`src/rtl/card_dealer.sv`:
```
// card_dealer: deals blackjack ranks from a per-rank tracked deck, candidates from an 8-bit LFSR.
// Define CARD_DEALER_SEQ_EN to draw candidates from a wrapping rank pointer instead.

module card_dealer #(
    parameter int unsigned COPIES = 4,
    parameter logic [7:0]  SEED   = 8'hA5
) (
    input  logic       clk,
    input  logic       reset,
    input  logic       deal_req,
    input  logic       shuffle,
    output logic [5:0] card_idx,
    output logic [3:0] card_val,
    output logic       card_valid,
    output logic       deal_err,
    output logic       busy,
    output logic [5:0] cards_left,
    output logic       deck_empty
);

    localparam int unsigned NumRanks   = 13;
    localparam logic [3:0]  LastRank   = 4'd12;
    localparam logic [5:0]  NoCard     = 6'd63;
    localparam logic [5:0]  FullDeck   = 6'(NumRanks * COPIES);
    localparam logic [2:0]  RankCopies = 3'(COPIES);

    typedef enum logic {StIdle, StDraw} state_e;

    state_e      state_q;
    logic [2:0]  cnt_q [NumRanks];
    logic [3:0]  rej_q;
    logic [5:0]  card_idx_q;
    logic [3:0]  card_val_q;
    logic        card_valid_q;
    logic        deal_err_q;
    logic [5:0]  cards_left_q;

    logic [12:0] avail;
    logic [3:0]  cand;
    logic [3:0]  low_rank;
    logic [3:0]  sel_rank;
    logic        cand_hit;
    logic        draw_active;
    logic        take;

    function automatic logic [3:0] rank_points(input logic [3:0] r);
        if (r == 4'd0) begin
            return 4'd1;
        end else if (r <= 4'd8) begin
            return r + 4'd1;
        end else begin
            return 4'd10;
        end
    endfunction

`ifdef CARD_DEALER_SEQ_EN
    logic [3:0] ptr_q;

    function automatic logic [3:0] next_rank(input logic [3:0] r);
        return (r >= LastRank) ? 4'd0 : r + 4'd1;
    endfunction

    assign cand = ptr_q;

    // After a deal the pointer resumes just past the dealt rank, fallback included.
    always_ff @(posedge clk or posedge reset) begin
        if (reset) begin
            ptr_q <= 4'd0;
        end else if (take) begin
            ptr_q <= next_rank(sel_rank);
        end else if (draw_active) begin
            ptr_q <= next_rank(ptr_q);
        end
    end
`else
    logic [7:0] lfsr_q;

    assign cand = lfsr_q[3:0];

    // Galois form, mask 8'hB8; free-running so the draw sequence depends on request timing.
    always_ff @(posedge clk or posedge reset) begin
        if (reset) begin
            lfsr_q <= SEED;
        end else if (lfsr_q[0]) begin
            lfsr_q <= {1'b0, lfsr_q[7:1]} ^ 8'hB8;
        end else begin
            lfsr_q <= {1'b0, lfsr_q[7:1]};
        end
    end
`endif

    always_comb begin
        avail    = '0;
        low_rank = 4'd0;
        // Scan downward so the last match left standing is the lowest rank still in the deck.
        for (int i = 12; i >= 0; i--) begin
            avail[i] = (cnt_q[i] != 3'd0);
            if (avail[i]) begin
                low_rank = 4'(i);
            end
        end
        cand_hit    = (cand <= LastRank) && avail[cand];
        sel_rank    = cand_hit ? cand : low_rank;
        draw_active = (state_q == StDraw) && !shuffle;
        take        = draw_active && (cand_hit || (rej_q == 4'hF));
    end

    always_ff @(posedge clk or posedge reset) begin
        if (reset) begin
            state_q      <= StIdle;
            rej_q        <= 4'd0;
            card_idx_q   <= NoCard;
            card_val_q   <= 4'd0;
            card_valid_q <= 1'b0;
            deal_err_q   <= 1'b0;
            cards_left_q <= FullDeck;
            for (int i = 0; i < 13; i++) begin
                cnt_q[i] <= RankCopies;
            end
        end else begin
            card_valid_q <= 1'b0;
            deal_err_q   <= 1'b0;
            if (shuffle) begin
                state_q      <= StIdle;
                card_idx_q   <= NoCard;
                card_val_q   <= 4'd0;
                cards_left_q <= FullDeck;
                for (int i = 0; i < 13; i++) begin
                    cnt_q[i] <= RankCopies;
                end
            end else begin
                unique case (state_q)
                    StIdle: begin
                        if (deal_req) begin
                            if (cards_left_q == 6'd0) begin
                                deal_err_q <= 1'b1;
                            end else begin
                                state_q <= StDraw;
                                rej_q   <= 4'd0;
                            end
                        end
                    end
                    StDraw: begin
                        if (take) begin
                            card_idx_q      <= {2'b00, sel_rank};
                            card_val_q      <= rank_points(sel_rank);
                            cnt_q[sel_rank] <= cnt_q[sel_rank] - 3'd1;
                            cards_left_q    <= cards_left_q - 6'd1;
                            card_valid_q    <= 1'b1;
                            state_q         <= StIdle;
                        end else begin
                            rej_q <= rej_q + 4'd1;
                        end
                    end
                    default: state_q <= StIdle;
                endcase
            end
        end
    end

    assign card_idx   = card_idx_q;
    assign card_val   = card_val_q;
    assign card_valid = card_valid_q;
    assign deal_err   = deal_err_q;
    assign busy       = (state_q == StDraw);
    assign cards_left = cards_left_q;
    assign deck_empty = (cards_left_q == 6'd0);

endmodule

```
`config.mk`:
```
export PLATFORM = asap7
export DESIGN_NAME = card_dealer
export DESIGN_NICKNAME = d
export VERILOG_FILES = /design/src/rtl/card_dealer.sv
export SDC_FILE = /design/constraint.sdc
export NUM_CORES = 1
export LEC_CHECK = 0
export BUFFER_PORTS_ARGS = -buffer_cell BUFx2_ASAP7_75t_R
export CORE_MARGIN = 1.2
export CORE_UTILIZATION = 45
export CORNER = BC
export DETAILED_ROUTE_END_ITERATION = 8
export PLACE_DENSITY = 0.61
export SYNTH_ARGS = -nofsm -noshare
export SYNTH_HDL_FRONTEND = slang
export SYNTH_SLANG_ARGS = --single-unit
```
`constraint.sdc`:
```
# times in ps, capacitances in fF
create_clock -name clk -period 400 [get_ports clk]
set_input_delay 0 -clock clk [delete_from_list [all_inputs] [get_ports clk]]
set_output_delay 0 -clock clk [all_outputs]
set_load 0.5 [all_outputs]
```
Word level (Yosys, flattened, before mapping)
Cells that the tools add are included.

Input port bits: 4. Register bits: 70.

Multiplexer cells: 53. Eq/ne operators: 4. $lt $le $gt $ge: 5. Bitwise gates (word level): 4. Reduce and logical (&&, ||, !) cells: 25. Add/sub/neg operators: 4.

Operator list (number): two-way mux 39 bit (3); two-way mux 4 bit (22); bitwise mux 39 bit (1); nonzero test 3 bit (13); two-way mux 6 bit (6); binary-select mux 3 bit (select 4 bit) (1); demux 3 bit (select 4 bit) (1); two-way mux 1 bit (12); two-way mux 3 bit (3); adder 4 x 1 -> 4 bit, second input constant (2); <= comparator 4 bit, second input constant (2); two-way mux 8 bit (1); case mux 4 bit (2 select lines) (1); zero test 6 bit (1); != test 2 bit, second input constant (3); subtractor 6 x 1 -> 6 bit, second input constant (1); greater-or-equal comparator 5 bit, second input constant (1); less-than comparator 4 x 5 -> 1 bit, second input constant (1); less-than comparator 5 x 1 -> 1 bit, second input constant (1); NOT 4 -> 5 bit (1); binary-select mux 1 bit (select 4 bit) (1); equality test 4 bit, second input constant (1); logical AND 1 bit (4); zero test 4 bit (1); other kinds (9) (11).

Logic depth before layout (Yosys ltp)
Gate-level depths: netlist (run 1).

Depth after elaboration: 24. Depth in mapped cells: 16. Depth with buffers taken out: 10.

Worst setup path before layout (run 1)
OpenSTA, ideal clock, no wires.

Path kind: reg-to-reg. Start: register lfsr_q[0]. End: register cnt_q[11] (netlist bit). Data required time: 385.3 ps. Cell stages (with the launch flop): 15. Slack: 46.4 ps. Period minus slack after synthesis: 353.6 ps. Setup time: 14.7 ps. Data arrival time: 338.9 ps. Cell sequence: DFFASRHQNx1 > BUFx6f > AO31x2 > OA211x2 > OR5x1 > BUFx6f > NAND3x2 > BUFx6f > OA21x2 > AOI211x1 > OR3x1 > AO32x2 > OAI21x1 > BUFx4f > AO31x2.

Word-level cells in the longest chain between the ends: 13.

Ends and longest elaborated chain: start: declaration (line 76) `logic [7:0] lfsr_q;`; start signal: assignment (line 85) `lfsr_q <= {1'b0, lfsr_q[7:1]} ^ 8'hB8;`; start signal: assignment (line 87) `lfsr_q <= {1'b0, lfsr_q[7:1]};`; binary-select mux 1 bit (select 4 bit) (line 102) `cand_hit = (cand <= LastRank) && avail[cand];`; two-way mux 1 bit (not written as such) (line 102); logical AND 1 bit (line 102); two-way mux 4 bit (line 103) `sel_rank = cand_hit ? cand : low_rank;`; NOT 4 -> 5 bit (not written as such) (line 147) `cnt_q[sel_rank] <= cnt_q[sel_rank] - 3'd1;`; binary-select mux 3 bit (select 4 bit) (tied with other cells) (line 147); two-way mux 3 bit (not written as such) / logical AND 1 bit (equally long branches) (line 147); two-way mux 3 bit (not written as such) (line 147); subtractor 3 x 1 -> 3 bit / demux 3 bit (select 4 bit) (equally long branches) (line 147); bitwise mux 39 bit (line 147); two-way mux 39 bit (line 144) `if (take) begin`; two-way mux 39 bit (line 132) `unique case (state_q)`; two-way mux 39 bit (line 123) `if (shuffle) begin`; end signal: indexed assignment (line 118) `cnt_q[i] <= RankCopies;`; end signal: indexed assignment (line 129) `cnt_q[i] <= RankCopies;`; end signal: indexed assignment (line 147); end: declaration (line 30) `logic [2:0] cnt_q [NumRanks];`.

Several ways; a longest one is shown, not always the timed one. The select of a mux whose other input is x is not followed. A chain may end at the register's enable or synchronous reset.

Worst setup path in the final report (run 1)
Start: register cnt_q[5] (netlist bit). End: register cnt_q[16] (netlist bit).

Word-level cells in the longest chain between the ends: 23.

Ends and longest elaborated chain: nonzero test 3 bit (*) (line 97) `avail[i] = (cnt_q[i] != 3'd0);`; two-way mux 4 bit (12 in a row) (line 98) `if (avail[i]) begin`; two-way mux 4 bit (line 103); NOT 4 -> 5 bit (not written as such) (line 147); binary-select mux 3 bit (select 4 bit) (tied with other cells) (line 147); two-way mux 3 bit (not written as such) / logical AND 1 bit (equally long branches) (line 147); two-way mux 3 bit (not written as such) (line 147); subtractor 3 x 1 -> 3 bit / demux 3 bit (select 4 bit) (equally long branches) (line 147); bitwise mux 39 bit (line 147); two-way mux 39 bit (line 144); two-way mux 39 bit (line 132); two-way mux 39 bit (line 123).

Every way passes the cells marked *; elsewhere a longest branch is shown, timed or not. The select of a mux whose other input is x is not followed.

==> impl_metrics.tcl, run 1 <==
set metrics [dict create \
    status "finished, final reports clean" \
    synthAdderAreaFrac_pct 0 \
    port_buffers 23 \
    synthToLayoutAreaGrowth_pct 11.5 \
    grt_pass1_vias 4852 \
    max_cap_viol_count 0 \
    yosysUniqueCellTypes 43 \
    rows 46 \
    crit_path_end_kind "flop" \
    io_pins 24 \
    die_height_um 15.0 \
    p_per_area_mw_per_mm2 8360 \
    synth_comb_area_leader "compound AO/OA/AOI/OAI gates" \
    yosys.area_share.simple_pct 23.8 \
    reg2reg_from "cnt_q[5]" \
    design_area_um2 79.4 \
    route.detailed.drc 0 \
    fin_skew_ps 3.05 \
    routed_wl_um 1710 \
    worst_pin_slew_ps 228 \
    reg2reg_to "cnt_q[16]" \
    fin_tns_setup_ps 0 \
    post_cts_resized 0 \
    setup_slack_ps 12.7 \
    ir_drop_v 0.00182 \
    layout.cells.non_filler 694 \
    fillers 837 \
    place.gp.congestion 0.606 \
    die_area_um2 224 \
    synth_flop_cell "DFFASRHQNx1" \
    ys_async_sr_fraction_pct 100 \
    die_w_um 15.0 \
    syn_area_um2 71.2 \
    rrSetupSlack_ps 13 \
    finalMaxSlewViolations 0 \
    vias_per_cell 7.80 \
    worst_setup_hold_path_clk_slew_ps 15 \
    clockRootBuffer "BUFx4" \
    hold_violations 0 \
    cp_cell_sequence "AO31x2 -> OA211x2 -> OA33x2 -> NAND3x2 -> OA21x2 -> BUFx3 -> NAND2x1 -> OA31x2 -> AND4x1 -> OR4x1 -> AO21x2" \
    cp.required_ps 443 \
    fin_crit_ps 387 \
    ant_nets 0 \
    grt-ovfl-total 0 \
    grt_pass1_wl_um 2640 \
    hpwl_um 1220 \
    numCtsBuffers 9 \
    final_core_util_pct 51.0 \
    drt_iter0_markers 121 \
    wl_per_cell_um 2.46 \
    placed_area_um2 77.2 \
    clockBufferDepth 2 \
    vias 5410 \
    ys_seq_elements 69 \
    min_path_type "input port to async pin" \
    reg2reg_depth 11 \
    core_um2 156 \
    startpoint_type "flop" \
    n_antenna_cell 0 \
    synth_xor_xnor_area_share_pct 2.48 \
    cp_data_arrival_time_ps 430 \
    crit_path_max_fanout 16 \
    ys_warn_count 1 \
    syn_inst 503 \
    seq_area_frac_synth_pct 36.7 \
    fmax_mhz 2580 \
    start_util_pct 45.8 \
    place_ws_ps 9.32 \
    slew_headroom_pct 28.7 \
    drtPass1Iterations 4 \
    synth_compound_area_share_pct 28.5 \
    finalCritPeriodShare_pct 96.8 \
    cellLeakagePower_uw 0.0441 \
    max_stage_delay_ps 59 \
    clk_latency_ps 48 \
    cts.htree.levels 3 \
    syn_avg_cell_area_um2 0.142 \
    cts_tree "done" \
    grt_usage_pct 9.28 \
    grt_max_degree 59 \
    place_inst 673 \
    grt_setup_unrepaired "no" \
    fin_nets 603 \
    setup_viol 0 \
    drive_above_1_share_pct 32.2 \
    cp_slowest_cell "DFFASRHQNx1" \
    cts.sinks 69 \
    worstSetupPathType "flop to flop" \
]
==> cells in the final DEF, fill, tap and decap left out, types with 6 or more instances in the layout <==
| cell type | count |
|---|---|
| OAI22x1 | 6 |
| OR5x1 | 7 |
| TIEHIx1 | 69 |
| INVx1 | 54 |
| NOR2x1 | 6 |
| BUFx3 | 22 |
| AND3x1 | 36 |
| AO31x2 | 19 |
| BUFx4 | 9 |
| OA211x2 | 39 |
| DFFASRHQNx1 | 69 |
| AOI211x1 | 9 |
| OR3x1 | 28 |
| OR4x1 | 11 |
| AO21x1 | 29 |
| OAI21x1 | 11 |
| AND4x1 | 9 |
| OA21x2 | 18 |
| BUFx2 | 30 |
| XNOR2x2 | 7 |
| AND5x1 | 6 |
| NAND2x1 | 45 |
| AND2x2 | 18 |
==> cell usage after synthesis (3+ instances only) <==
master | count | area, µm²
OA211x2 | 39 | 4.55
NAND2x1 | 45 | 3.94
NOR3x1 | 3 | 0.481
NAND3x1 | 3 | 0.481
AOI211x1 | 9 | 1.57
OA21x2 | 18 | 1.84
BUFx6f | 7 | 1.02
NOR2x1 | 6 | 0.525
INVx1 | 55 | 2.41
OR2x2 | 4 | 0.350
AND5x1 | 6 | 0.700
OA31x2 | 4 | 0.875
BUFx2 | 23 | 1.68
AND3x1 | 36 | 3.15
OR4x1 | 11 | 1.12
AO21x2 | 3 | 0.306
OAI21x1 | 11 | 1.28
AO21x1 | 29 | 2.54
AND4x1 | 9 | 0.919
AND2x2 | 18 | 1.57
AOI22x1 | 3 | 0.437
OAI22x1 | 6 | 0.875
BUFx3 | 3 | 0.262
DFFASRHQNx1 | 69 | 26.2
OR5x1 | 7 | 0.816
XNOR2x2 | 7 | 1.12
OR3x1 | 28 | 2.45
XOR2x2 | 4 | 0.642
AO31x2 | 19 | 4.43
==> timing repair <==
action / in CTS / in global routing
hold buffers: 5 / 0
hold endpoints to repair: 7 / 0
setup endpoints to repair: 0 / 16
setup buffers: 0 / 2
==> registers in the layout, indices dropped and copies added (netlist names) <==
name and count:
card_val 4, card_idx 5, busy 1, rej_q 4
card_valid 1, cnt_q 39, deal_err 1, cards_left 6
lfsr_q 8
==> through the flow <==
| step | total power (µW) | hold WS [ps] |
|---|---|---|
| floorplan | 464 | 0.0229 |
| global placement | 485 | 13.3 |
| detailed placement | 486 | 14.3 |
| CTS | 663 | 2.48 |
| global route | 684 | 3.26 |
| finish | 663 | 0.367 |
==> area by class of cell <==
cell class / instances / area [µm²] / area share (%)
Tie cell: 69 / 3.02 / 3.80
Sequential cell: 69 / 26.2 / 33.0
Timing Repair Buffer: 53 / 4.40 / 5.55
Clock inverter: 1 / 0.0729 / 0.0918
Tap cell: 92 / 2.68 / 3.38
Multi-Input combinational cell: 340 / 39.0 / 49.1
Clock buffer: 13 / 1.47 / 1.86
Inverter: 57 / 2.60 / 3.27
==> metal layers <==
metal | global-route usage [%] | vias up | routed length (µm)
M7 | 0 | - | 0
M6 | 0 | 0 | 0
M5 | 1.76 | 0 | 26
M4 | 2.66 | 35 | 160
M3 | 19.1 | 375 | 868
M2 | 21.6 | 3065 | 651
M1 | - | 1935 | -
==> kinds of logic after synthesis <==
| kind of cell | after synthesis |
|---|---|
| buffers and inverters | 93 |
| AND/OR/NAND/NOR | 178 |
| AO/OA/AOI/OAI | 151 |
| XOR/XNOR | 11 |
| flip-flops | 69 |
| other | 1 |
==> report_power, final <==
part / switching (µW) / internal (µW)
Clock: 88.8 / 89.1
Combinational: 167 / 108
Sequential: 15.0 / 196
Total: 271 / 392
==> worst max path at each step <==
stage,startpoint,to,slack (ps),depth (start not counted)
finish,cnt_q[5],cnt_q[16],13,11
global route,cnt_q[5],cnt_q[16],4,11
CTS,lfsr_q[0],cnt_q[16],6,11
detailed placement,lfsr_q[0],cnt_q[16],9,11
global placement,lfsr_q[0],cnt_q[16],13,11
floorplan,lfsr_q[0],cnt_q[11],46,14
==> worst max-delay path, delay by kind of cell, from the launching register on <==
family                 cells  cell delay, ps
AND/OR/NAND/NOR            4             107
AO/OA/AOI/OAI              6             178
flip-flops                 1              59
buffers and inverters      1              29
Note: power is estimated with default switching activity, not from simulation.
==> run 2, diff against run 1 <==
- MAX_ROUTING_LAYER: not set -> M5
==> run 2 against run 1 <==
The run now ends with negative hold slack unresolved. Count of clock-buffer cells in the layout shrank 2. Sequential cell count unchanged. Non-clock buffer count fell by 1. Sequential share of layout area hardly changed. Core utilization is essentially flat. Global-route usage is 2.8 points higher. Fmax fell by 0.28%. Largest power group unchanged. Highest routed layer unchanged.
==> impl_metrics.tcl, run 2 (same netlist as run 1, synthesis figures left out) <==
set metrics [dict create \
    crit_family "compound AO/OA/AOI/OAI gates" \
    cellLeakagePower_uw 0.0438 \
    cts.sinks 69 \
    finalMaxSlewViolations 0 \
    crit_path_end_kind "flop" \
    crit_path_max_fanout 16 \
    place_ws_ps 9.00 \
    worst-path-buf-inv 2 \
    place.gp.congestion 0.671 \
    start_util_pct 45.8 \
    core_um2 156 \
    drt_iter0_markers 183 \
    n_antenna_cell 0 \
    max_cap_viol_count 0 \
    worstSetupPathType "flop to flop" \
    vias 5395 \
    fillers 821 \
    cp_slowest_cell "DFFASRHQNx1" \
    die_height_um 15.0 \
    fin_nets 602 \
    finalCritPeriodShare_pct 97.1 \
    worst_pin_slew_ps 236 \
    startpoint_type "flop" \
    place_inst 673 \
    grt_pass1_wl_um 2630 \
    routed_wl_um 1710 \
    fmax_mhz 2570 \
    rows 46 \
    setup_slack_ps 11.6 \
    cts_tree "done" \
    die_area_um2 224 \
    fin_tns_setup_ps 0 \
    min_path_type "input port to async pin" \
    post_cts_resized 0 \
    final_cell_mix "DFFASRHQNx1, TIEHIx1, INVx1" \
    layout.cells.non_filler 695 \
    placed_area_um2 77.2 \
    grt_pass1_vias 4852 \
    cp_cell_sequence "BUFx6f -> AO31x2 -> OA211x2 -> OA33x2 -> NAND3x2 -> OA21x2 -> BUFx3 -> NAND2x1 -> OA31x2 -> AND4x1 -> OR4x1 -> AO21x2" \
    setup_viol 0 \
    cts.htree.levels 3 \
    synthToLayoutAreaGrowth_pct 11.4 \
    fin_crit_ps 388 \
    status "finished with violations" \
    port_buffers 23 \
    cp_data_arrival_time_ps 433 \
    numCtsBuffers 9 \
    ir_drop_v 0.00194 \
    die_w_um 15.0 \
    drtPass1Iterations 4 \
    ant_nets 0 \
    top_register "cnt_q" \
    hold_violations 1 \
    largest_reg_flops 39 \
    final_core_util_pct 51.0 \
    grt-ovfl-total 0 \
    dr_wl_m3_um 866 \
    grt_max_degree 59 \
    slew_headroom_pct 26.2 \
    route.detailed.drc 0 \
    grt_setup_unrepaired "no" \
    clockBufferDepth 2 \
    wirelength_m2_um 666 \
    wl_per_cell_um 2.46 \
    fin_skew_ps 3.62 \
    io_pins 24 \
    clockRootBuffer "BUFx4" \
    routed-wl-m4_um 139 \
    holdWs_ps -1.10 \
    maxUsedRoutingLayer "M5" \
    max_stage_delay_ps 48 \
    clk_latency_ps 48 \
    vias_per_cell 7.76 \
    drive_above_1_share_pct 32.3 \
    design_area_um2 79.4 \
    rrSetupSlack_ps 12 \
    grt_usage_pct 12.1 \
    cp.required_ps 445 \
    hpwl_um 1220 \
    p_per_area_mw_per_mm2 8440 \
    violations "negative hold slack" \
    worst_setup_hold_path_clk_slew_ps 17 \
]
## run 2: changes by cell type in the layout (fill, tap and decap cells not counted), sizes merged
cell	delta
BUF	-3
INV	+4
## run 2: metal layers
layer / track usage [%] / vias to the layer above
M2: 21.8 / 3099
M3: 18.9 / 336
M6: - / 0
M5: 2.45 / 0
M4: 1.86 / 25
M1: - / 1935
M7: - / -
## run 2: through the flow
stage	power, µW	hold WS, ps
after CTS	669	1.85
after floorplan	464	0.0229
final	670	-1.10
after global placement	485	13.3
after global routing	690	1.23
after detailed placement	487	13.7
## run 2: timing repair
item | CTS | global route
setup buffers | 0 | 1
endpoints found under the hold margin | 7 | 0
setup endpoints to repair | 0 | 17
hold buffers | 5 | 0
## run 2: final timing paths
| path | startpoint | to | cells after the start |
|---|---|---|---|
| min in group clk | shuffle | card_idx[2] | 3 |
| min reg2reg | lfsr_q[7] | lfsr_q[6] | 1 |
| min | reset | cnt_q[6] | 2 |
| max | lfsr_q[0] | cnt_q[16] | 12 |
| max in group asynchronous | reset | cards_left[5] | 3 |
| max reg2reg | lfsr_q[0] | cnt_q[16] | 12 |
## run 2: report_power, final
part	leakage, µW	switching, µW	internal [µW]
sequential	0.00756	15.0	195
clock	0.00128	102	83.4
combinational	0.0350	166	108
## run 2: area by class of cell
type / count / area, µm² / share of cell area (%)
Clock buffer: 11 / 1.27 / 1.60
Clock inverter: 5 / 0.408 / 0.514
Multi-Input combinational cell: 340 / 39.0 / 49.1
Tie cell: 69 / 3.02 / 3.80
Tap cell: 92 / 2.68 / 3.38
Timing Repair Buffer: 52 / 4.26 / 5.36
Inverter: 57 / 2.60 / 3.27
Sequential cell: 69 / 26.2 / 33.0
==> run 3, diff against run 2 <==
- ABC_AREA: not set -> 1
==> run 3 against run 2 <==
Cell area fell by 3.6%. Total power rose by 35%. Global-route usage fell by 1.2 points. Largest power group unchanged. Core utilization rose by 1.8 points. Fmax rose by 0.25%. Clock power rose by 11%. Sequential power rose by 32%. Highest routed layer unchanged. Final cell count rose by 3.0%. The flow still finishes with violations (negative hold slack). Die area fell by 4.2%. Critical path depth rose by 5. Sequential share of layout area rose by 1.2 points. Largest cell class unchanged.
==> impl_metrics.tcl, run 3 <==
set metrics [dict create \
    status "finished with violations" \
    violations "negative hold slack" \
    grt_setup_unrepaired "no" \
    route.detailed.drc 0 \
    wl_per_cell_um 1.97 \
    clk_latency_ps 49 \
    intPower_uw 495 \
    synth.area.top_cells "DFFASRHQNx1, NAND2x1, AOI21x1, INVx1, OAI21x1" \
    n_antenna_cell 0 \
    worst_pin_slew_ps 136 \
    routed_wl_um 1410 \
    ctsHoldBuffers 9 \
    place.gp.congestion 0.674 \
    busiest_layer "M2" \
    syn_inst 516 \
    p_per_area_mw_per_mm2 11800 \
    final_common_cell "INVx1" \
    clockBufferDepth 2 \
    layout.cells.non_filler 716 \
    reg2reg_depth 17 \
    max_cap_viol_count 0 \
    port_buffers 23 \
    fin_crit_ps 387 \
    cp_cell_sequence "AND2x4 -> INVx3 -> NOR2x2 -> NOR2x2 -> AOI21x1 -> OAI21x1 -> NAND2x2 -> AND3x2 -> NOR2x2 -> AND2x4 -> OAI21x1 -> NAND2x2 -> NOR2x2 -> NAND2x2 -> AND2x4 -> NOR2x2 -> AOI21x1" \
    die_area_um2 215 \
    cpMostUsedCell "NOR2x2" \
    worst-path-buf-inv 1 \
    worst_setup_hold_path_clk_slew_ps 18 \
    cellLeakagePower_uw 0.0396 \
    clkPwrFrac_pct 22.7 \
    drtPass1Iterations 4 \
    crit_family "simple AND/OR/NAND/NOR gates" \
    synthToLayoutAreaGrowth_pct 13.1 \
    core_um2 145 \
    endpoint "cnt_q[26]" \
    vias 4678 \
    crit_path_max_fanout 13 \
    ir_drop_v 0.00296 \
    fmax_mhz 2580 \
    postCtsSetupBuffers 0 \
    finalCritPeriodShare_pct 96.9 \
    holdWs_ps -1.61 \
    numCtsBuffers 9 \
    place_inst 691 \
    grt_max_degree 39 \
    seq_area_frac_synth_pct 38.7 \
    top_register "cnt_q" \
    cp_data_arrival_time_ps 420 \
    grt_pass1_wl_um 2250 \
    setup_viol 0 \
    use_m3_pct 17.6 \
    grt_usage_pct 10.9 \
    cp.required_ps 433 \
    reg2reg_from "lfsr_q[1]" \
    fin_nets 627 \
    ant_nets 0 \
    rows 44 \
    die_height_um 14.7 \
    reg2reg_to "cnt_q[26]" \
    ys_async_sr_fraction_pct 100 \
    fin_tns_setup_ps 0 \
    cp.depth 17 \
    post_cts_resized 0 \
    cts_tree "done" \
    vias_per_cell 6.53 \
    largest_reg_flops 39 \
    clockRootBuffer "BUFx4" \
    startpoint "lfsr_q[1]" \
    p_seq_share_pct 30.7 \
    final_cell_mix "INVx1, DFFASRHQNx1, TIEHIx1" \
    min_path_type "input port to async pin" \
    ys_warn_count 1 \
    synth_flop_cell "DFFASRHQNx1" \
    setup_slack_ps 12.6 \
    p_sw_uw 406 \
    die_w_um 14.7 \
    combPwrFrac_pct 46.6 \
    use_m4_pct 1.46 \
    rrSetupSlack_ps 13 \
    worstSetupPathType "flop to flop" \
    cts.htree.levels 3 \
    finalMaxSlewViolations 0 \
    yosysUniqueCellTypes 35 \
    cp_slowest_cell "DFFASRHQNx1" \
    netlist_top_cells_count "INVx1, DFFASRHQNx1, NAND2x1" \
    swShare_pct 45.0 \
    ys_seq_elements 69 \
    grt-ovfl-total 0 \
    final_core_util_pct 52.8 \
    syn_avg_cell_area_um2 0.131 \
    fin_skew_ps 4.29 \
    max_stage_delay_ps 67 \
    synth_most_common_cell "INVx1" \
    hold_violations 4 \
    syn_area_um2 67.7 \
    synth_top_area_cell "DFFASRHQNx1" \
    grt_pass1_vias 4423 \
    synth_top_area_share_pct 38.7 \
    drt_iter0_markers 70 \
    place_ws_ps 21.0 \
    start_util_pct 46.7 \
    startpoint_type "flop" \
    crit_path_end_kind "flop" \
    slew_headroom_pct 57.4 \
    drive_above_1_share_pct 21.2 \
    cts.sinks 69 \
    grt_use_m2_pct 19.1 \
    hpwl_um 1070 \
    io_pins 24 \
]
run 3: cell count changes after synthesis, sizes merged, moves of 23 or more:
cell	delta
AOI21	+46
OR3	-28
INV	+53
OA211	-38
NOR2	+32
NAND2	+27
AND3	-23
run 3: through the flow:
stage	cell area (µm²)	hold WS (ps)	total power, µW
global route	76.5	0.143	933
finish	76.5	-1.61	901
floorplan	70.6	0.355	652
detailed placement	74.0	14.2	701
global placement	74.0	14.2	699
CTS	76.5	0.849	905
run 3: worst min path at each step:
stage              from  depth (start not counted)        end  slack (ps)
6_report          reset                          4  cnt_q[10]          -2
3_5_place_dp   deal_req                          2   deal_err          14
4_1_cts           reset                          4  cnt_q[10]         0.8
5_1_grt           reset                          4  lfsr_q[3]         0.1
3_3_place_gp   deal_req                          2   deal_err          14
2_1_floorplan  deal_req                          1   deal_err         0.4
run 3: routing by layer:
| layer | vias to the layer above | routed length (µm) |
|---|---|---|
| M7 | - | 0 |
| M6 | 0 | 0 |
| M5 | 0 | 30 |
| M4 | 24 | 84 |
| M3 | 191 | 723 |
| M2 | 2667 | 575 |
| M1 | 1796 | - |
run 3: kinds of logic after synthesis:
family | count (synthesis) | share of synthesized area (%)
and+or+nand+nor | 170 | 24.9
AOI/OAI and AO/OA | 144 | 24.6
buffers and inverters | 128 | 10.9
DFF | 69 | 38.7
xor gates and xnor gates | 4 | 0.948
other | 1 | 0.0646
run 3: cell type report:
cell class                 count  area, µm²
inverter                     110       5.12
tie                           69       3.02
clock inverter                 4      0.335
clock buffer                  12       1.56
multi-input combinational    318       34.1
timing repair buffer          46       3.67
fill                         855       68.5
tap                           88       2.57
sequential                    69       26.2
run 3: power groups by stage:
stage,combinational [µW],sequential [µW],clock (µW)
after CTS,421,277,206
after floorplan,375,278,0
after global routing,440,279,214
after detailed placement,419,282,0
after global placement,417,282,0
final,420,277,205
run 3: tightest hold or removal path: stages:
cell,delay [ps]
BUFx2,10
BUFx2,12
BUFx2,13
INVx2,36
